### src/rtl/matmul_feeder_pkg.sv
// Shared constants for the matrix-multiplier feeder: default geometry, bus widths
// and the sequencer state encoding.
package matmul_feeder_pkg;

  localparam int DEF_DATA_WIDTH   = 8;
  localparam int DEF_WEIGHT_WIDTH = 8;
  localparam int DEF_OUTPUT_WIDTH = 8;
  localparam int DEF_MAC_NUM      = 8;
  localparam int DEF_K_MAX        = 16;

  // Counter width able to hold every value 0..k_max inclusive.
  function automatic int calc_kw(input int k_max);
    return $clog2(k_max + 1);
  endfunction

  localparam int KW    = calc_kw(DEF_K_MAX);
  localparam int DIN_W = DEF_DATA_WIDTH * DEF_MAC_NUM;
  localparam int RES_W = DEF_OUTPUT_WIDTH * DEF_MAC_NUM;

  localparam logic [2:0] IDLE   = 3'd0;
  localparam logic [2:0] CLEAR  = 3'd1;
  localparam logic [2:0] STREAM = 3'd2;
  localparam logic [2:0] WAIT   = 3'd3;
  localparam logic [2:0] OUT    = 3'd4;

  typedef enum logic [2:0] {
    ST_IDLE   = IDLE,
    ST_CLEAR  = CLEAR,
    ST_STREAM = STREAM,
    ST_WAIT   = WAIT,
    ST_OUT    = OUT
  } state_e;

endpackage

### src/rtl/matmul_feeder_if.sv
// Command, operand-source, multiplier and result signals of the feeder.
// The slave modport is the feeder's view; master is the surrounding system.
interface matmul_feeder_if #(
  parameter int DATA_WIDTH   = matmul_feeder_pkg::DEF_DATA_WIDTH,
  parameter int WEIGHT_WIDTH = matmul_feeder_pkg::DEF_WEIGHT_WIDTH,
  parameter int OUTPUT_WIDTH = matmul_feeder_pkg::DEF_OUTPUT_WIDTH,
  parameter int MAC_NUM      = matmul_feeder_pkg::DEF_MAC_NUM,
  parameter int K_MAX        = matmul_feeder_pkg::DEF_K_MAX
);

  localparam int IF_KW    = matmul_feeder_pkg::calc_kw(K_MAX);
  localparam int IF_DIN_W = DATA_WIDTH * MAC_NUM;
  localparam int IF_RES_W = OUTPUT_WIDTH * MAC_NUM;

  logic                    start_i;
  logic [IF_KW-1:0]        k_len_i;
  logic                    s_valid_i;
  logic                    s_ready_o;
  logic [IF_DIN_W-1:0]     s_din_i;
  logic [WEIGHT_WIDTH-1:0] s_win_i;
  logic                    mm_en_o;
  logic                    mm_clear_o;
  logic                    mm_valid_o;
  logic [IF_DIN_W-1:0]     mm_din_o;
  logic [WEIGHT_WIDTH-1:0] mm_win_o;
  logic                    mm_done_i;
  logic [IF_RES_W-1:0]     mm_result_i;
  logic                    m_valid_o;
  logic                    m_ready_i;
  logic [IF_RES_W-1:0]     m_result_o;
  logic                    busy_o;
  logic                    err_o;

  modport slave (
    input  start_i, k_len_i, s_valid_i, s_din_i, s_win_i,
    input  mm_done_i, mm_result_i, m_ready_i,
    output s_ready_o, mm_en_o, mm_clear_o, mm_valid_o, mm_din_o, mm_win_o,
    output m_valid_o, m_result_o, busy_o, err_o
  );

  modport master (
    output start_i, k_len_i, s_valid_i, s_din_i, s_win_i,
    output mm_done_i, mm_result_i, m_ready_i,
    input  s_ready_o, mm_en_o, mm_clear_o, mm_valid_o, mm_din_o, mm_win_o,
    input  m_valid_o, m_result_o, busy_o, err_o
  );

endinterface

### src/rtl/matmul_feeder.sv
// Job sequencer in front of the matrix multiplier: clear accumulators, stream
// k operand beats, wait for done, then hold the captured result until taken.
module matmul_feeder
  import matmul_feeder_pkg::*;
#(
  parameter int DATA_WIDTH   = DEF_DATA_WIDTH,
  parameter int WEIGHT_WIDTH = DEF_WEIGHT_WIDTH,
  parameter int OUTPUT_WIDTH = DEF_OUTPUT_WIDTH,
  parameter int MAC_NUM      = DEF_MAC_NUM,
  parameter int K_MAX        = DEF_K_MAX
) (
  input  logic           clk_i,
  input  logic           rst_i,
  matmul_feeder_if.slave bus
);

  localparam int               CNT_W     = calc_kw(K_MAX);
  localparam int               BUS_DIN_W = DATA_WIDTH * MAC_NUM;
  localparam int               BUS_RES_W = OUTPUT_WIDTH * MAC_NUM;
  localparam logic [CNT_W-1:0] K_MAX_C   = CNT_W'(K_MAX);

  state_e                  r_state;
  state_e                  w_state_nxt;
  logic [CNT_W-1:0]        r_len;
  logic [CNT_W-1:0]        r_cnt;
  logic [CNT_W-1:0]        w_cnt_inc;
  logic                    r_mm_valid;
  logic                    r_err;
  logic [BUS_DIN_W-1:0]    r_mm_din;
  logic [WEIGHT_WIDTH-1:0] r_mm_win;
  logic [BUS_RES_W-1:0]    r_result;

  logic w_len_ok;
  logic w_start_ok;
  logic w_start_bad;
  logic w_accept;
  logic w_capture;
  logic w_s_ready;
  logic w_mm_en;
  logic w_mm_clear;

  // A start is only meaningful in IDLE; anywhere else it is silently dropped.
  assign w_len_ok    = (bus.k_len_i != '0) && (bus.k_len_i <= K_MAX_C);
  assign w_start_ok  = (r_state == ST_IDLE) && bus.start_i && w_len_ok;
  assign w_start_bad = (r_state == ST_IDLE) && bus.start_i && !w_len_ok;
  assign w_accept    = w_s_ready && bus.s_valid_i;
  assign w_capture   = (r_state == ST_WAIT) && bus.mm_done_i;
  assign w_cnt_inc   = r_cnt + CNT_W'(1);

  // NOTE: sequential state uses non-blocking assignments so every register
  // samples pre-edge values regardless of block ordering.
  always_ff @(posedge clk_i or posedge rst_i) begin
    if (rst_i) begin
      r_state <= ST_IDLE;
    end else begin
      r_state <= w_state_nxt;
    end
  end

  // NOTE: every output of this block gets a default before the case so no
  // path leaves a signal unassigned and infers a latch.
  always_comb begin
    w_state_nxt = r_state;
    w_s_ready   = 1'b0;
    w_mm_en     = 1'b0;
    w_mm_clear  = 1'b0;
    unique case (r_state)
      ST_IDLE: begin
        if (w_start_ok) w_state_nxt = ST_CLEAR;
      end
      ST_CLEAR: begin
        w_mm_clear  = 1'b1;
        w_mm_en     = 1'b1;
        w_state_nxt = ST_STREAM;
      end
      ST_STREAM: begin
        w_s_ready = 1'b1;
        w_mm_en   = 1'b1;
        if (bus.s_valid_i && (w_cnt_inc == r_len)) w_state_nxt = ST_WAIT;
      end
      ST_WAIT: begin
        w_mm_en = 1'b1;
        if (bus.mm_done_i) w_state_nxt = ST_OUT;
      end
      ST_OUT: begin
        if (bus.m_ready_i) w_state_nxt = ST_IDLE;
      end
      default: w_state_nxt = ST_IDLE;
    endcase
  end

  // NOTE: the wide operand/result registers are plain flops, not a memory,
  // so they take the async reset and read as zero after any reset.
  always_ff @(posedge clk_i or posedge rst_i) begin
    if (rst_i) begin
      r_len      <= '0;
      r_cnt      <= '0;
      r_mm_valid <= 1'b0;
      r_err      <= 1'b0;
      r_mm_din   <= '0;
      r_mm_win   <= '0;
      r_result   <= '0;
    end else begin
      r_err      <= w_start_bad;
      r_mm_valid <= w_accept;
      if (w_start_ok) r_len <= bus.k_len_i;
      if (r_state == ST_CLEAR) begin
        r_cnt <= '0;
      end else if (w_accept) begin
        r_cnt <= w_cnt_inc;
      end
      if (w_accept) begin
        r_mm_din <= bus.s_din_i;
        r_mm_win <= bus.s_win_i;
      end
      if (w_capture) r_result <= bus.mm_result_i;
    end
  end

  assign bus.s_ready_o  = w_s_ready;
  assign bus.mm_en_o    = w_mm_en;
  assign bus.mm_clear_o = w_mm_clear;
  assign bus.mm_valid_o = r_mm_valid;
  assign bus.mm_din_o   = r_mm_din;
  assign bus.mm_win_o   = r_mm_win;
  assign bus.m_valid_o  = (r_state == ST_OUT);
  assign bus.m_result_o = r_result;
  assign bus.busy_o     = (r_state != ST_IDLE);
  assign bus.err_o      = r_err;

endmodule

### src/flat_wrapper.sv
// flat-port wrapper written by rule: the top's interface ports become plain ports
module matmul_feeder_flat import matmul_feeder_pkg::*;
#(
  parameter int DATA_WIDTH   = DEF_DATA_WIDTH,
  parameter int WEIGHT_WIDTH = DEF_WEIGHT_WIDTH,
  parameter int OUTPUT_WIDTH = DEF_OUTPUT_WIDTH,
  parameter int MAC_NUM      = DEF_MAC_NUM,
  parameter int K_MAX        = DEF_K_MAX
)
  (clk_i, rst_i, bus_start_i, bus_k_len_i, bus_s_valid_i, bus_s_din_i, bus_s_win_i, bus_mm_done_i, bus_mm_result_i, bus_m_ready_i, bus_s_ready_o, bus_mm_en_o, bus_mm_clear_o, bus_mm_valid_o, bus_mm_din_o, bus_mm_win_o, bus_m_valid_o, bus_m_result_o, bus_busy_o, bus_err_o);
  matmul_feeder_if #(.DATA_WIDTH(DATA_WIDTH), .WEIGHT_WIDTH(WEIGHT_WIDTH), .OUTPUT_WIDTH(OUTPUT_WIDTH), .MAC_NUM(MAC_NUM), .K_MAX(K_MAX)) bus_i ();
  input  logic clk_i;
  input  logic rst_i;
  input wire logic [$bits(bus_i.start_i)-1:0] bus_start_i;
  input wire logic [$bits(bus_i.k_len_i)-1:0] bus_k_len_i;
  input wire logic [$bits(bus_i.s_valid_i)-1:0] bus_s_valid_i;
  input wire logic [$bits(bus_i.s_din_i)-1:0] bus_s_din_i;
  input wire logic [$bits(bus_i.s_win_i)-1:0] bus_s_win_i;
  input wire logic [$bits(bus_i.mm_done_i)-1:0] bus_mm_done_i;
  input wire logic [$bits(bus_i.mm_result_i)-1:0] bus_mm_result_i;
  input wire logic [$bits(bus_i.m_ready_i)-1:0] bus_m_ready_i;
  output wire logic [$bits(bus_i.s_ready_o)-1:0] bus_s_ready_o;
  output wire logic [$bits(bus_i.mm_en_o)-1:0] bus_mm_en_o;
  output wire logic [$bits(bus_i.mm_clear_o)-1:0] bus_mm_clear_o;
  output wire logic [$bits(bus_i.mm_valid_o)-1:0] bus_mm_valid_o;
  output wire logic [$bits(bus_i.mm_din_o)-1:0] bus_mm_din_o;
  output wire logic [$bits(bus_i.mm_win_o)-1:0] bus_mm_win_o;
  output wire logic [$bits(bus_i.m_valid_o)-1:0] bus_m_valid_o;
  output wire logic [$bits(bus_i.m_result_o)-1:0] bus_m_result_o;
  output wire logic [$bits(bus_i.busy_o)-1:0] bus_busy_o;
  output wire logic [$bits(bus_i.err_o)-1:0] bus_err_o;
  assign bus_i.start_i = bus_start_i;
  assign bus_i.k_len_i = bus_k_len_i;
  assign bus_i.s_valid_i = bus_s_valid_i;
  assign bus_i.s_din_i = bus_s_din_i;
  assign bus_i.s_win_i = bus_s_win_i;
  assign bus_i.mm_done_i = bus_mm_done_i;
  assign bus_i.mm_result_i = bus_mm_result_i;
  assign bus_i.m_ready_i = bus_m_ready_i;
  assign bus_s_ready_o = bus_i.s_ready_o;
  assign bus_mm_en_o = bus_i.mm_en_o;
  assign bus_mm_clear_o = bus_i.mm_clear_o;
  assign bus_mm_valid_o = bus_i.mm_valid_o;
  assign bus_mm_din_o = bus_i.mm_din_o;
  assign bus_mm_win_o = bus_i.mm_win_o;
  assign bus_m_valid_o = bus_i.m_valid_o;
  assign bus_m_result_o = bus_i.m_result_o;
  assign bus_busy_o = bus_i.busy_o;
  assign bus_err_o = bus_i.err_o;
  matmul_feeder #(.DATA_WIDTH(DATA_WIDTH), .WEIGHT_WIDTH(WEIGHT_WIDTH), .OUTPUT_WIDTH(OUTPUT_WIDTH), .MAC_NUM(MAC_NUM), .K_MAX(K_MAX)) u_core (.clk_i(clk_i), .rst_i(rst_i), .bus(bus_i));
endmodule
### config.mk
export PLATFORM = ihp-sg13g2
export DESIGN_NAME = matmul_feeder_flat
export DESIGN_NICKNAME = d
export VERILOG_FILES = /design/src/rtl/matmul_feeder_pkg.sv /design/src/rtl/matmul_feeder_if.sv /design/src/rtl/matmul_feeder.sv /design/src/flat_wrapper.sv
export SDC_FILE = /design/constraint.sdc
export NUM_CORES = 1
export LEC_CHECK = 0
export ABC_AREA = 1
export BUFFER_PORTS_ARGS = -buffer_cell sg13g2_buf_2
export CAP_MARGIN = 20
export CORE_MARGIN = 20
export CORE_UTILIZATION = 33
export DETAILED_ROUTE_END_ITERATION = 10
export GPL_TIMING_DRIVEN = 0
export PLACE_DENSITY = 0.68
export SETUP_SLACK_MARGIN = 0.2
export SYNTH_ARGS = -nofsm -noshare
export SYNTH_HDL_FRONTEND = slang
export SYNTH_SLANG_ARGS = --single-unit
export TNS_END_PERCENT = 30
### constraint.sdc
create_clock -name clk_i -period 4.9 [get_ports clk_i]
set_input_delay 0.98 -clock clk_i [delete_from_list [all_inputs] [get_ports clk_i]]
set_output_delay 0.98 -clock clk_i [all_outputs]
set_load 0.01 [all_outputs]
### ihp-sg13g2_excerpts/config.mk
# From ihp-sg13g2/config.mk (excerpt)
# The design's config.mk overrides what is set with ?=.
export DONT_USE_CELLS += \
sg13g2_lgcp_1 \
sg13g2_sighold \
sg13g2_slgcp_1 \
sg13g2_dfrbp_2
export IO_PLACER_V ?= Metal2
export IO_PLACER_H ?= Metal3
export CORE_MARGIN ?= 17.5
export PLACE_DENSITY ?= 0.65
export MIN_ROUTING_LAYER    ?= Metal2
export MAX_ROUTING_LAYER    ?= Metal5
### ihp-sg13g2_excerpts/tech.lef
# From ihp-sg13g2/lef/sg13g2_tech.lef (excerpt)
LAYER Metal2
  TYPE ROUTING ;
  DIRECTION VERTICAL ;
  PITCH 0.48 ;
  WIDTH 0.20 ;
END Metal2
LAYER Metal3
  TYPE ROUTING ;
  DIRECTION HORIZONTAL ;
  PITCH 0.42 ;
  WIDTH 0.20 ;
END Metal3
LAYER Metal4
  TYPE ROUTING ;
  DIRECTION VERTICAL ;
  PITCH 0.48 ;
  WIDTH 0.20 ;
END Metal4
LAYER Metal5
  TYPE ROUTING ;
  DIRECTION HORIZONTAL ;
  PITCH 0.42 ;
  WIDTH 0.20 ;
END Metal5
# From ihp-sg13g2/lef/sg13g2_stdcell.lef (excerpt)
SITE CoreSite
  CLASS CORE ;
  SIZE 0.48 BY 3.78 ;
END CoreSite
### ihp-sg13g2_excerpts/setRC.tcl
# From ihp-sg13g2/setRC.tcl (excerpt)
# Resistance in kohm and capacitance in pF, per um of wire. Final timing uses extracted values instead.
set_layer_rc -layer Metal2 -resistance 2.53519E-03 -capacitance 1.69121E-04
set_layer_rc -layer Metal3 -resistance 1.54329E-03 -capacitance 1.82832E-04
set_layer_rc -layer Metal4 -resistance 6.31424E-04 -capacitance 1.66454E-04
set_layer_rc -layer Metal5 -resistance 6.84051E-04 -capacitance 8.57431E-05
set_wire_rc -signal -resistance 2.07259E-03 -capacitance 1.73072E-04
set_wire_rc -clock -resistance 2.48603E-03 -capacitance 1.44812E-04
### ihp-sg13g2_excerpts/cells.lib
/* Excerpt of the cell library that the flow read, with its values unchanged. It holds, for a
   selection of cell families, the type with the most instances after synthesis (run 1). Some cells
   of the worst setup path after layout (run 1) are included. Some of that path's arcs have their
   delay table, with only the index points near the path's slews and loads. Other cells, attributes
   and tables are omitted. */
/* ihp-sg13g2/lib/sg13g2_stdcell_typ_1p20V_25C.lib */
library (sg13g2_stdcell_typ_1p20V_25C) {
  delay_model : table_lookup;
  capacitive_load_unit (1,pf);
  leakage_power_unit : "1pW";
  time_unit : "1ns";
  voltage_unit : "1V";
  nom_temperature : 25;
  nom_voltage : 1.2;
  operating_conditions (sg13g2_stdcell_typ_1p20V_25C) {
    process : 1;
    temperature : 25;
    voltage : 1.2;
  }
  lu_table_template (TIMING_DELAY_7x7ds1) {
    variable_1 : input_net_transition;
    variable_2 : total_output_net_capacitance;
  }
  cell (sg13g2_buf_2) {
    area : 9.072;
    pin (X) {
      direction : "output";
      function : "A";
      timing () {
        related_pin : "A";
        timing_sense : positive_unate;
        timing_type : combinational;
        cell_rise (TIMING_DELAY_7x7ds1) {
          index_1 ("0.0186, 0.0966, 0.174");
          index_2 ("0.001, 0.0468, 0.078");
          values ( \
            "0.0560683, 0.126202, 0.169967", \
            "0.0935084, 0.164723, 0.20844", \
            "0.117733, 0.190429, 0.234213" \
          );
        }
      }
    }
    pin (A) {
      direction : "input";
      capacitance : 0.00261926;
    }
  }
  cell (sg13g2_dfrbpq_1) {
    area : 48.9888;
    cell_leakage_power : 510.516;
    pin (Q) {
      direction : "output";
      function : "IQ";
      timing () {
        related_pin : "CLK";
        timing_sense : non_unate;
        timing_type : rising_edge;
        cell_fall (TIMING_DELAY_7x7ds1) {
          index_1 ("0.0186, 0.0966");
          index_2 ("0.001, 0.0234");
          values ( \
            "0.154285, 0.209118", \
            "0.191894, 0.246853" \
          );
        }
      }
    }
    pin (CLK) {
      direction : "input";
      capacitance : 0.00276968;
    }
    pin (D) {
      direction : "input";
      capacitance : 0.00141962;
    }
    pin (RESET_B) {
      direction : "input";
      capacitance : 0.00508666;
    }
    ff (IQ,IQN) {
      clear : "RESET_B'";
      clocked_on : "CLK";
      next_state : "D";
    }
  }
  cell (sg13g2_inv_1) {
    area : 5.4432;
    cell_leakage_power : 63.0032;
    pin (Y) {
      direction : "output";
      function : "!(A)";
    }
    pin (A) {
      direction : "input";
      capacitance : 0.00286745;
    }
  }
  cell (sg13g2_inv_2) {
    area : 7.2576;
    pin (Y) {
      direction : "output";
      function : "!(A)";
      timing () {
        related_pin : "A";
        timing_sense : negative_unate;
        timing_type : combinational;
        cell_fall (TIMING_DELAY_7x7ds1) {
          index_1 ("0.0186, 0.0966, 0.174");
          index_2 ("0.001, 0.0468");
          values ( \
            "0.0173028, 0.0716669", \
            "0.0342181, 0.117249", \
            "0.0429622, 0.15119" \
          );
        }
      }
    }
    pin (A) {
      direction : "input";
      capacitance : 0.00567488;
    }
  }
  cell (sg13g2_mux2_1) {
    area : 18.144;
    cell_leakage_power : 246.339;
    pin (X) {
      direction : "output";
      function : "(!S*A0)+(S*A1)";
    }
    pin (A0) {
      direction : "input";
      capacitance : 0.00278055;
    }
    pin (A1) {
      direction : "input";
      capacitance : 0.00288461;
    }
    pin (S) {
      direction : "input";
      capacitance : 0.00505031;
    }
  }
  cell (sg13g2_nand2_1) {
    area : 7.2576;
    cell_leakage_power : 81.2456;
    pin (Y) {
      direction : "output";
      function : "!(A*B)";
    }
    pin (A) {
      direction : "input";
      capacitance : 0.00288593;
    }
    pin (B) {
      direction : "input";
      capacitance : 0.00297812;
    }
  }
  cell (sg13g2_nor2_2) {
    area : 10.8864;
    pin (Y) {
      direction : "output";
      function : "!(A+B)";
      timing () {
        related_pin : "A";
        timing_sense : negative_unate;
        timing_type : combinational;
        cell_rise (TIMING_DELAY_7x7ds1) {
          index_1 ("0.0186, 0.0966");
          index_2 ("0.001, 0.0234, 0.039");
          values ( \
            "0.0393946, 0.106203, 0.15156", \
            "0.0627281, 0.136898, 0.183051" \
          );
        }
      }
      timing () {
        related_pin : "B";
        timing_sense : negative_unate;
        timing_type : combinational;
        cell_rise (TIMING_DELAY_7x7ds1) {
          index_1 ("0.0186, 0.0966, 0.174");
          index_2 ("0.001, 0.0234");
          values ( \
            "0.0310609, 0.0993172", \
            "0.0515849, 0.133242", \
            "0.062146, 0.161613" \
          );
        }
      }
    }
    pin (A) {
      direction : "input";
      capacitance : 0.00580332;
    }
    pin (B) {
      direction : "input";
      capacitance : 0.00560432;
    }
  }
}
**Word-level counts from Yosys, hierarchy flattened**

Cells that the tools add are included.

- Register bits after elaboration: 151
- Output and inout bits: 143
- Memories: 0
- Word-level logic and storage cells: 43
- Memory bits (read-only): 0
- Input port bits: 147
- Latch bits: 0
- Bits in writable memories: 0

- Shift-type cells: 0
- Mux-type cells: 10
- Add/subtract/negate cells: 1
- $mul: 0
- Bitwise gates (word level): 0
- Magnitude comparators: 1
- Div/mod/pow operators: 0
- Reduce and logical (&&, ||, !) cells: 14
- Eq/ne operators: 9

Operator list:

| operator | number |
|---|---|
| $pmux W3 S5 | 1 |
| $mux W3 | 4 |
| $mux W5 | 2 |
| $logic_and A1 B1 Y1 | 7 |
| $eq A3 B2 Y1 const B | 2 |
| $add A5 B1 Y5 const B | 1 |
| $eq A5 B5 Y1 | 1 |
| $le A5 B5 Y1 const B | 1 |
| $reduce_bool A5 Y1 | 1 |
| $ne A2 B1 Y1 const B | 2 |
| $ne A2 B2 Y1 const B | 2 |
| $reduce_and A4 Y1 | 1 |
| $eq A3 B1 Y1 const B | 1 |
| $eq A3 B3 Y1 const B | 1 |
| $logic_not A3 Y1 | 1 |
| $mux W1 | 3 |
| $reduce_bool A3 Y1 | 1 |
| $reduce_or A3 Y1 | 1 |
| $reduce_bool A2 Y1 | 1 |
| $logic_not A1 Y1 | 1 |

**Depth between registers and ports, before layout**

Gate-level depths: netlist (run 1).

- Depth after elaboration: 5
- Mapped depth: 12
- Depth with buffers taken out: 11

**Least setup slack after synthesis (run 1)**

Ideal clock, no wire load.

- Path type: input to register
- Start: input port bus_k_len_i[1]
- End: register u_core.r_state[1]
- Data arrival time: 1.524 ns
- Slack: 3.257 ns
- Cell stages on the path: 8
- Library setup time: 0.119 ns
- Data required time: 4.781 ns
- Buffers on the path: 0
- Path through: inv_1 -> nand4_1 -> xnor2_1 -> nand2_1 -> a21oi_2 -> nand2_1 -> nand2_1 -> nand2_1

- Longest elaborated chain between the ends: 5
- Elaborated cells between the ends (all ways): 6
- Those cells by class: order compare: 1; eq/ne: 1; reduce/logical: 4

Ends and longest elaborated chain:

| what | RTL line | text |
|---|---|---|
| start, declared | flat_wrapper.sv:15 | `input wire logic [$bits(bus_i.k_len_i)-1:0] bus_k_len_i;` |
| $le A5 B5 Y1 / $reduce_bool A5 Y1 (equally long branches) | matmul_feeder.sv:43 | `assign w_len_ok = (bus.k_len_i != '0) && (bus.k_len_i <= K_MAX_C);` |
| $logic_and A1 B1 Y1 (*) | matmul_feeder.sv:43 |  |
| $logic_and A1 B1 Y1 (*) | matmul_feeder.sv:44 | `assign w_start_ok = (r_state == ST_IDLE) && bus.start_i && w_len_ok;` |
| $ne A2 B1 Y1 (no line) (*) | n/a |  |
| $reduce_and A4 Y1 (no line) (*) | n/a |  |
| end signal, assigned | matmul_feeder.sv:56 | `r_state <= w_state_nxt;` |
| end, declared | matmul_feeder.sv:22 | `state_e r_state;` |

Mark *: on every way between the ends. The rest lies on a longest branch, timed or not.
A chain may end at the register's enable or synchronous reset.

**Final worst setup path (run 1)**

- Start: register u_core.r_state[2]
- End: output port bus_s_ready_o

- Longest elaborated chain between the ends: 2

Ends and longest elaborated chain:

| what | RTL line | text |
|---|---|---|
| $eq A3 B2 Y1 | matmul_feeder.sv:67 | `unique case (r_state)` |
| $mux W1 | matmul_feeder.sv:67 |  |
| end, declared | flat_wrapper.sv:22 | `output wire logic [$bits(bus_i.s_ready_o)-1:0] bus_s_ready_o;` |

No other way between the ends.

**Use of the excerpt's cells after synthesis (run 1)**

Instances and area:

| cell type | number | area of all instances (um2) |
|---|---|---|
| dfrbpq_1 | 151 | 7397.3 |
| mux2_1 | 136 | 2467.6 |
| nand2_1 | 27 | 196.0 |
| inv_1 | 19 | 103.4 |
| nor2_2 | 6 | 65.3 |
| inv_2 | 2 | 14.5 |
| buf_2 | 1 | 9.1 |
| other types (16) | 65 | 789.3 |
| total | 407 | 11042.4 |

**Slew, load and delay along the final worst setup path (run 1)**

Extracted parasitics: loads include the wires, and delays are computed at the effective capacitance, not at the whole load.

- Path type: register to output
- Clock arrival at the launching flip-flop: 0.3652 ns

Arc by arc:

| cell type | pins | edge in and out | input wire delay (ns) | input slew (ns) | load capacitance (pF) | cell delay (ns) |
|---|---|---|---|---|---|---|
| dfrbpq_1 | CLK to Q | rise to fall | 0.0000 | 0.0260 | 0.0203 | 0.2050 |
| nor2_2 | A to Y | fall to rise | 0.0001 | 0.0700 | 0.0142 | 0.0968 |
| inv_2 | A to Y | rise to fall | 0.0002 | 0.0768 | 0.0204 | 0.0618 |
| nor2_2 | B to Y | fall to rise | 0.0003 | 0.0468 | 0.0224 | 0.1081 |
| buf_2 | A to X | rise to rise | 0.0004 | 0.1100 | 0.0153 | 0.1199 |

- Data arrival time: 0.9582 ns
- Data required time: 3.9200 ns
- Slack: 2.9618 ns

==> results of run 1 <==
[power breakdown]
part / internal [mW] / switching, mW
Sequential: 2.50 / 0.196
Clock: 0.972 / 0.431
Combinational: 0.788 / 0.595
[final timing paths]
check,from,cells past startpoint,to
max,u_core.r_state[2],4,bus_s_ready_o
max reg2reg,u_core.r_state[2],10,u_core.bus.mm_din_o[5]
min,u_core.r_len[4],2,u_core.r_len[4]
min in group asynchronous,rst_i,4,u_core.bus.mm_din_o[8]
min reg2reg,u_core.r_len[4],2,u_core.r_len[4]
max in group asynchronous,rst_i,7,u_core.bus.mm_din_o[19]
[cells by family after synthesis]
| family | after synthesis | share of synthesized area [%] |
|---|---|---|
| flops | 151 | 66.99 |
| mux | 136 | 22.35 |
| simple gates | 67 | 5.439 |
| buf+inv | 40 | 4.058 |
| compound gates | 12 | 1.035 |
| xor+xnor | 1 | 0.1314 |
[cell usage after synthesis (all sizes together)]
| library cell | number |
|---|---|
| buf | 19 |
| nand3b | 1 |
| xnor2 | 1 |
| o21ai | 10 |
| inv | 21 |
| nor2b | 3 |
| and3 | 1 |
| mux2 | 136 |
| nor2 | 10 |
| dfrbpq | 151 |
| nand2 | 43 |
| nand2b | 1 |
| nand3 | 7 |
| nand4 | 1 |
| a21oi | 2 |
[worst min-delay path, delay by kind of cell (launching register included)]
kind / cells / cell delay, ns
AND/OR/NAND/NOR: 1 / 0.04
AO/OA/AOI/OAI: 1 / 0.04
flip-flops: 1 / 0.18
[sequential cells by signal (all words and copies together), names as in the netlist]
signal,count
u_core.bus.m_result_o,64
u_core.bus.mm_din_o,64
u_core.bus.mm_win_o,8
u_core.r_cnt,5
u_core.r_len,5
u_core.r_state,3
u_core.bus.err_o,1
u_core.bus.mm_valid_o,1
[through the flow]
| step | util, % | std cells |
|---|---|---|
| floorplan | - | 407 |
| global placement | 42.17 | 696 |
| detailed placement | 43.13 | 739 |
| CTS | 47.92 | 797 |
| global route | 47.92 | 797 |
| finish | 47.92 | 797 |
[routing by layer]
layer | up-vias | track usage [%] | part of all wire [%]
Metal2 | 1972 | 16.39 | 51
Metal4 | 0 | 0 | 0.61
Metal5 | - | 0 | 0
Metal1 | 2296 | - | -
Metal3 | 17 | 12.30 | 48
[layout make-up]
cell class	instances	area share, %
sequential	151	47.63
multi-input combinational	216	20.59
timing repair buffer	332	18.89
clock buffer	49	9.686
buffer	19	2.126
inverter	21	0.7594
clock inverter	9	0.3155
==> metrics.md, run 1 <==
| Metric | Value |
|---|---|
| DR WL Metal4 | 165 um |
| Number of global-route vias before repair | 4769 |
| Commonest non-fill, non-tap cell in the layout | buf_2 |
| Final worst slack | 2.962 ns |
| Vias | 4285 |
| Max-fanout violation count | 1 |
| Tap cells | 0 |
| H-Tree Depth | 5 |
| Remaining DRCs | 0 |
| CTS Root Cell | buf_8 |
| Fillcell total | 1828 |
| WL/cell | 33.93 um |
| Yosys warning count | 1 |
| Post-CTS Setup Inserts | 0 |
| Fraction of layout cells with a size suffix above 1 | 47.80% |
| Die Width | 222.9 um |
| FP Rows | 47 |
| Metal2 WL | 13840 um |
| Slowest cell on the critical path | dfrbpq_1 |
| Flop2flop setup slack | 3.29 ns |
| CTS tree | done |
| Post-layout net count | 937 |
| Period utilization | 39.56% |
| Max-Cap Viols | 0 |
| Clk buf depth | 3 |
| Crit Path Category | register to output port |
| Largest net degree at the start of global routing | 17 |
| 1st-pass router iterations | 4 |
| DRT iter0 DRCs | 114 |
| Setup WS pre-CTS | 2.529 ns |
| Yosys top cell area share | 66.99% |
| Antenna viol nets, final | 0 |
| Setup TNS | 0 ns |
| Die height | 222.9 um |
| Clock latency on the worst-skew pair | 0.37 ns |
| RSZ-0062 raised after global routing | false |
| Worst EP required | 3.92 ns |
| Resized cells post-CTS | 0 |
| Worst hold path class | register to register |
| Synthesis-to-finish area growth | 40.63% |
| Overall power | 5.484 mW |
| Status | finished with violations |
| Failing checks | fanout limit |
| Routability cong. | 0.6153 |
| Total GRT Usage | 7.075% |
| Power Dens Cells | 353.2 mW/mm2 |
| Final setup fails | 0 |
| CP max FO | 4 |
| Delay-heaviest family, CP | simple AND/OR/NAND/NOR gates |
| Skew final | 0.003451 ns |
| Area of the multi-input gates | 0.003197 mm2 |
| Wire length on Metal3 | 13040 um |
| Least-Margin Pin Slew | 0.3008 ns |
| Crit start category | register |
| Mapped Area | 0.01104 mm2 |
| Synth area leaders | dfrbpq_1 (67%), mux2_1 (22%), nand2_1 (1.8%), buf_4 (1.6%), nand2_2 (1.6%) |
| First-pass GRT wire length | 37810 um |
| Die area | 0.04970 mm2 |
| WP data arrival | 0.96 ns |
| Worst vdd ir | 3.405 mV |
| Min cycle time layout | 1.938 ns |
| Synth Register Bits | 151 |
| Final hold vios | 0 |
| Sequential fraction of the synthesis area | 66.99% |
| Yosys cell types | 23 |
| CP Buf/Inv Count | 2 |
| Max-slew violation count | 0 |
| Starting Density | 34.08% |
| I/O Pins | 290 |
| Post-route cell area | 0.01553 mm2 |
| Clk pin slew, worst setup/hold paths | 0.03 ns |
| Worst rel slew slack | 88.00% |
| Num CTS Buffers | 49 |
| Area leader, netlist | dfrbpq_1 |
| Crit end category | output port |
| Drt total wl | 27050 um |
| Via/cell ratio | 5.376 |
| Fin Hold WS | 0.3021 ns |
| DPL Wire Length | 21780 um |
| Number of diodes | 0 |
| LEAKAGE | 1189 nW |
| Gr ovfl total | 0 |
| Num Clock Sinks | 151 |
| Post-synth net total | 554 |
| Port-buffer cells | 289 |
| Most Frequent Cell on Critical Path | nor2_2 |
| Critical Path Max Stage Delay | 0.21 ns |
| Synthesized area per cell | 27.13 um2 |
| Initial antenna violation count | 0 |
| Core region area | 0.03241 mm2 |
| Register area | 0.007397 mm2 |
| DP Area | 0.01398 mm2 |
| Post-CTS Hold Fix Bufs | 0 |
| Fmax | 515.9 MHz |
| Crit-path cells | nor2_2 -> inv_2 -> nor2_2 -> buf_2 |
| Most frequent cells in the layout | buf_2 (290), dfrbpq_1 (151), mux2_1 (136), buf_1 (44), buf_8 (37) |
| Mapped Cells | 407 |
No activity file was read; power rests on OpenSTA's default activity.
==> run 2: changes to the inputs <==
- PLACE_DENSITY: 0.68 -> 0.7
- clock period: 4.9 -> 1.67 ns (I/O delays scaled with it)
==> run 2 against run 1 <==
The flow still finishes with violations (fanout limit). Clock-buffer cell count is the same. First-iteration DRC count fell by 9.6%. Final cell count is the same. Combinational power increased to 2.9 times the previous value. Flip-flop and latch count stayed put. Sequential share of layout area down 0.078 points. Clock power grew to 3.0 times the previous value. Critical endpoint is now u_core.bus.m_result_o[37]. Highest routed layer unchanged.
==> metrics.md, run 2 (synthesis results as in run 1) <==
| Metric | Value |
|---|---|
| Critical path depth in cells | 9 (+5) |
| R2r startpoint | u_core.r_state[0] |
| H-Tree Depth | 5 (unchanged) |
| WP data arrival | 1.61 ns (+0.65 ns) |
| I/O Pins | 290 (unchanged) |
| Number of diodes | 0 (unchanged) |
| Port-buffer cells | 289 (unchanged) |
| Worst hold path class | input pin to register |
| Clock latency on the worst-skew pair | 0.37 ns (about the same) |
| RSZ-0062 raised after global routing | true |
| Clk buf depth | 3 (unchanged) |
| Fin cells | 797 (unchanged) |
| Remaining DRCs | 0 (unchanged) |
| RR Endpoint | u_core.bus.m_result_o[37] |
| Gr ovfl total | 0 (unchanged) |
| Fraction of layout cells with a size suffix above 1 | 48.93% (+1.1 points) |
| Launch point of the critical path | u_core.r_state[0] |
| Overall power | 16.10 mW (+190%) |
| Post-CTS Setup Inserts | 0 (unchanged) |
| Least-Margin Pin Slew | 0.2608 ns (-0.03998 ns) |
| Initial antenna violation count | 0 (unchanged) |
| Crit Path Category | register to register |
| Crit end category | register |
| Worst EP required | 1.91 ns (-2.01 ns) |
| Flop2flop setup slack | 0.31 ns (-2.98 ns) |
| Vias | 4217 (-1.6%) |
| Num Clock Sinks | 151 (unchanged) |
| Delay-heaviest family, CP | buffers and inverters |
| CTS Root Cell | buf_8 |
| Number of global-route vias before repair | 4860 (+1.9%) |
| Die height | 222.9 um (unchanged) |
| Max-Cap Viols | 0 (unchanged) |
| DRT iter0 DRCs | 103 (-9.6%) |
| 1st-pass router iterations | 4 (unchanged) |
| Commonest non-fill, non-tap cell in the layout | buf_2 |
| Critical Path Max Stage Delay | 0.20 ns (about the same) |
| Min cycle time layout | 1.363 ns |
| Hold Path Depth | 2 (unchanged) |
| FP Rows | 47 (unchanged) |
| Die area | 0.04970 mm2 (unchanged) |
| Most frequent cells in the layout | buf_2 (297), dfrbpq_1 (151), mux2_1 (136), buf_8 (37), buf_1 (36) |
| Core region area | 0.03241 mm2 (unchanged) |
| Crit-path cells | inv_1 -> nor2_2 -> nand3_1 -> buf_1 -> buf_4 -> buf_2 -> buf_4 -> buf_1 -> mux2_1 |
| Failing checks | fanout limit |
| WL/cell | 33.58 um (-1.0%) |
| Crit path to | u_core.bus.m_result_o[37] |
| Largest net degree at the start of global routing | 17 (unchanged) |
| Final hold vios | 0 (unchanged) |
| Die Width | 222.9 um (unchanged) |
| Final setup fails | 0 (unchanged) |
| Num CTS Buffers | 49 (unchanged) |
| Routability cong. | 0.5964 (-3.1%) |
| Synthesis-to-finish area growth | 40.86% |
| Setup TNS | 0 ns (unchanged) |
| Crit start category | register |
| Status | finished with violations |
| Fmax | 733.8 MHz |
| Max-slew violation count | 0 (unchanged) |
| Worst rel slew slack | 89.60% (+1.6 points) |
| First-pass GRT wire length | 37950 um (+0.38%) |
| CP Buf/Inv Count | 6 (+4) |
| CP max FO | 8 (+4) |
| DP Area | 0.01398 mm2 (about the same) |
| Dpl cells | 739 (unchanged) |
| R2R cell count | 9 (-1) |
| Clk pin slew, worst setup/hold paths | 0.03 ns (about the same) |
| Post-layout net count | 937 (unchanged) |
| Tap cells | 0 (unchanged) |
| CTS tree | done |
| Starting Density | 34.08% (unchanged) |
| Drt total wl | 26770 um (-1.0%) |
| Antenna viol nets, final | 0 (unchanged) |
| DPL Wire Length | 21700 um (-0.34%) |
| Post-route cell area | 0.01555 mm2 (+0.16%) |
| Worst vdd ir | 8.365 mV (+150%) |
| Via/cell ratio | 5.291 (-1.6%) |
| Skew final | 0.005139 ns (+0.001688 ns) |
| Period utilization | 81.60% |
| Post-CTS Hold Fix Bufs | 0 (unchanged) |
| Slowest cell on the critical path | buf_1 |
| Fin Hold WS | 0.1595 ns (-0.1426 ns) |
| Max-fanout violation count | 1 (unchanged) |
| Total GRT Usage | 7.002% (-0.073 points) |
| Power Dens Cells | 1035 mW/mm2 (+190%) |
| LEAKAGE | 1193 nW (+0.33%) |
==> run 2: cell type report <==
type | count | area [um2]
clock buffers | 49 | 1504
flip-flops and latches | 151 | 7397
clock inverters | 9 | 48.99
fillers | 1795 | 16850
multi-input cells | 216 | 3197
plain buffers | 19 | 330.2
repair buffers | 332 | 2954
inverters | 21 | 123.4
==> run 2: what timing repair did <==
| action | 4_1_cts | 5_1_grt |
|---|---|---|
| resized for setup | 5 | 4 |
| endpoints found under the hold margin | 0 | 0 |
| endpoints found under the setup margin | 56 | 52 |
==> run 2: worst min path at each step <==
stage	from	endpoint	slack [ns]
2_1_floorplan	u_core.r_len[2]	u_core.r_len[2]	0.28
3_3_place_gp	u_core.r_len[0]	u_core.r_len[0]	0.29
3_5_place_dp	u_core.r_len[2]	u_core.r_len[2]	0.30
4_1_cts	bus_s_din_i[32]	u_core.bus.mm_din_o[32]	0.13
5_1_grt	bus_s_din_i[32]	u_core.bus.mm_din_o[32]	0.13
6_report	bus_s_din_i[37]	u_core.bus.mm_din_o[37]	0.16
==> run 2: routing by layer <==
layer / GRT usage, % / routed length, um / up-vias
Metal1: - / - / 2285
Metal2: 16.36 / 13900 / 1918
Metal3: 12.06 / 12710 / 14
Metal4: 0 / 155 / 0
Metal5: 0 / 0 / -
==> run 2: power breakdown <==
part           switching, mW  internal (mW)
Sequential             0.576           7.34
Combinational           1.73           2.32
Clock                   1.27           2.85
Total                   3.58           12.5
==> run 2: per-stage QoR <==
stage	utilization, %	worst slack (ns)
floorplan	-	0.4695
global placement	42.18	0.04705
detailed placement	43.15	0.001972
finish	48.00	0.3072
CTS	47.97	0.1424
global route	48.00	0.1990
==> run 3: changes to the inputs <==
- PLACE_DENSITY: 0.7 -> 0.68
- clock period: 1.67 -> 1.3 ns (I/O delays scaled with it)
==> run 3 against run 2 <==
The flow still finishes with violations (fanout limit). Non-clock buffer count increased by 48. Via count increased by 6.6%. Routed wire length increased by 5.0%. Die area unchanged. Clock skew increased by 0.0012 ns. Total power increased by 36%. Register-to-register slack got worse by 0.30 ns. Final cell count increased by 6.0%. Clock power increased by 28%. Flip-flop and latch count unchanged. Setup slack got worse by 0.30 ns. Largest power group unchanged.
==> metrics.md, run 3 (synthesis results as in run 1) <==
| Metric | Value |
|---|---|
| Status | finished with violations |
| Failing checks | fanout limit |
| 1st-pass router iterations | 4 (unchanged) |
| Final worst slack | 0.006191 ns (-0.3010 ns) |
| Post-layout util | 52.14% (+4.1 points) |
| Skew final | 0.006350 ns (+0.001211 ns) |
| Fin Hold WS | 0.08373 ns (-0.07581 ns) |
| Crit end category | register |
| Commonest non-fill, non-tap cell in the layout | buf_2 |
| Worst EP required | 1.55 ns (-0.36 ns) |
| LEAKAGE | 1136 nW (-4.7%) |
| Total GRT Usage | 7.312% (+0.31 points) |
| H-Tree Depth | 5 (unchanged) |
| Worst vdd ir | 29.54 mV (+250%) |
| Port-buffer cells | 289 (unchanged) |
| Crit start category | register |
| Via/cell ratio | 5.321 (+0.56%) |
| Overall power | 21.90 mW (+36%) |
| Die area | 0.04970 mm2 (unchanged) |
| Clk buf depth | 3 (unchanged) |
| Post-route cell area | 0.01690 mm2 (+8.6%) |
| Die Width | 222.9 um (unchanged) |
| Clk pin slew, worst setup/hold paths | 0.03 ns (about the same) |
| I/O Pins | 290 (unchanged) |
| Period utilization | 99.52% (+18 points) |
| DRT iter0 DRCs | 171 (+66%) |
| RSZ-0062 raised after global routing | true |
| Final setup fails | 0 (unchanged) |
| Most frequent cells in the layout | buf_2 (296), dfrbpq_1 (148), mux2_1 (136), buf_1 (58), buf_8 (50) |
| Power Dens Cells | 1296 mW/mm2 (+25%) |
| CTS Root Cell | buf_8 |
| FP Rows | 47 (unchanged) |
| Sequential share of power | 46.5% (-2.7 points) |
| WL/cell | 33.25 um (-1.0%) |
| Min cycle time layout | 1.294 ns (-0.06899 ns) |
| Clk network pwr share | 24.1% (-1.5 points) |
| First-pass GRT wire length | 39270 um (+3.5%) |
| CP max FO | 2 (-6) |
| Largest net degree at the start of global routing | 17 (unchanged) |
| Clock latency on the worst-skew pair | 0.37 ns (about the same) |
| Dpl cells | 739 (unchanged) |
| Post-layout net count | 985 (+5.1%) |
| Worst rel slew slack | 90.23% (+0.63 points) |
| Least-Margin Pin Slew | 0.2451 ns (-0.01576 ns) |
| Switching power | 4.874 mW (+36%) |
| CTS tree | done |
| Fin cells | 845 (+6.0%) |
| Remaining DRCs | 0 (unchanged) |
| Register area | 0.007403 mm2 (about the same) |
| DPL Wire Length | 21960 um (+1.2%) |
| Initial antenna violation count | 0 (unchanged) |
| Starting Density | 34.08% (unchanged) |
| Fraction of layout cells with a size suffix above 1 | 50.53% (+1.6 points) |
| Core region area | 0.03241 mm2 (unchanged) |
| Area of the multi-input gates | 0.003211 mm2 (+0.45%) |
| Flop2flop setup slack | 0.006 ns (-0.30 ns) |
| Fillcell total | 1731 (-3.6%) |
| Antenna viol nets, final | 0 (unchanged) |
| Routability cong. | 0.6090 (+2.1%) |
| Setup WS pre-CTS | -0.3330 ns (-0.3350 ns) |
| Switching share of power | 22.25% (about the same) |
| Fmax | 772.9 MHz (+5.3%) |
| Synthesis-to-finish area growth | 53.01% |
| Max-fanout violation count | 1 (unchanged) |
| Tap cells | 0 (unchanged) |
| Num Clock Sinks | 151 (unchanged) |
| Drt total wl | 28090 um (+5.0%) |
| Max-Cap Viols | 0 (unchanged) |
| Gr ovfl total | 0 (unchanged) |
| DP Area | 0.01399 mm2 (about the same) |
| Vias | 4496 (+6.6%) |
| Die height | 222.9 um (unchanged) |
| Max-slew violation count | 0 (unchanged) |
| Num CTS Buffers | 49 (unchanged) |
| Post-CTS Hold Fix Bufs | 0 (unchanged) |
| Setup TNS | 0 ns (unchanged) |
| WP data arrival | 1.54 ns (-0.07 ns) |
| Part of the power in combinational logic | 29.4% (+4.2 points) |
| Worst hold path class | input pin to register |
| Final hold vios | 0 (unchanged) |
| Number of global-route vias before repair | 5014 (+3.2%) |
| Int Pwr | 17.03 mW (+36%) |
| Crit Path Category | register to register |
| Number of diodes | 0 (unchanged) |
[run 3: changes by cell type in the layout (fill, tap and decap cells not counted), moves of 7 or more]
cell    before  now
buf_1       36   58
buf_4       13    6
buf_8       37   50
buf_16      17   38
[run 3: area by class of cell]
class | instances | share of cell area (%)
Buffer | 19 | 3.329
Clock buffer | 49 | 8.903
Clock inverter | 9 | 0.2899
Inverter | 21 | 0.8054
Multi-Input combinational cell | 216 | 19.01
Sequential cell | 151 | 43.81
Timing Repair Buffer | 380 | 23.85
[run 3: worst paths after layout]
| path | from | endpoint | cells after the start |
|---|---|---|---|
| min | bus_mm_result_i[60] | u_core.bus.m_result_o[60] | 2 |
| min in group asynchronous | rst_i | u_core.bus.mm_din_o[53] | 4 |
| min reg2reg | u_core.r_len[1] | u_core.r_len[1] | 2 |
| max in group asynchronous | rst_i | u_core.bus.mm_win_o[1] | 6 |
| max | u_core.r_state[2] | u_core.r_state[0] | 15 |
| max reg2reg | u_core.r_state[2] | u_core.r_state[0] | 15 |
[run 3: critical path: stages (launching register included)]
cell	delay (ns)
dfrbpq_2	0.18
nor2_2	0.06
buf_1	0.07
buf_1	0.06
buf_1	0.07
buf_1	0.07
buf_1	0.07
buf_1	0.07
buf_1	0.07
buf_1	0.06
buf_2	0.07
buf_2	0.08
buf_2	0.07
buf_1	0.06
nand3_1	0.06
nand2_1	0.04
[run 3: power groups by stage]
stage	logic, mW	clock network [mW]	registers [mW]
floorplan	2.38	0	10.5
global placement	5.19	0	10.2
detailed placement	5.34	0	10.2
CTS	5.86	5.34	10.2
global route	6.92	5.55	10.4
finish	6.44	5.28	10.2
[run 3: timing repair]
action	CTS	global route
setup buffers	28	20
gates cloned	0	0
pin swaps	5	13
hold endpoints to repair	0	0
endpoints found under the setup margin	151	152
gates resized for setup	52	66
[run 3: routing by layer]
metal	track usage, %	vias to the layer above	wire length [um]
Metal4	0	0	142
Metal5	0	-	0
Metal3	12.28	24	12600
Metal1	-	2382	-
Metal2	17.48	2090	15350
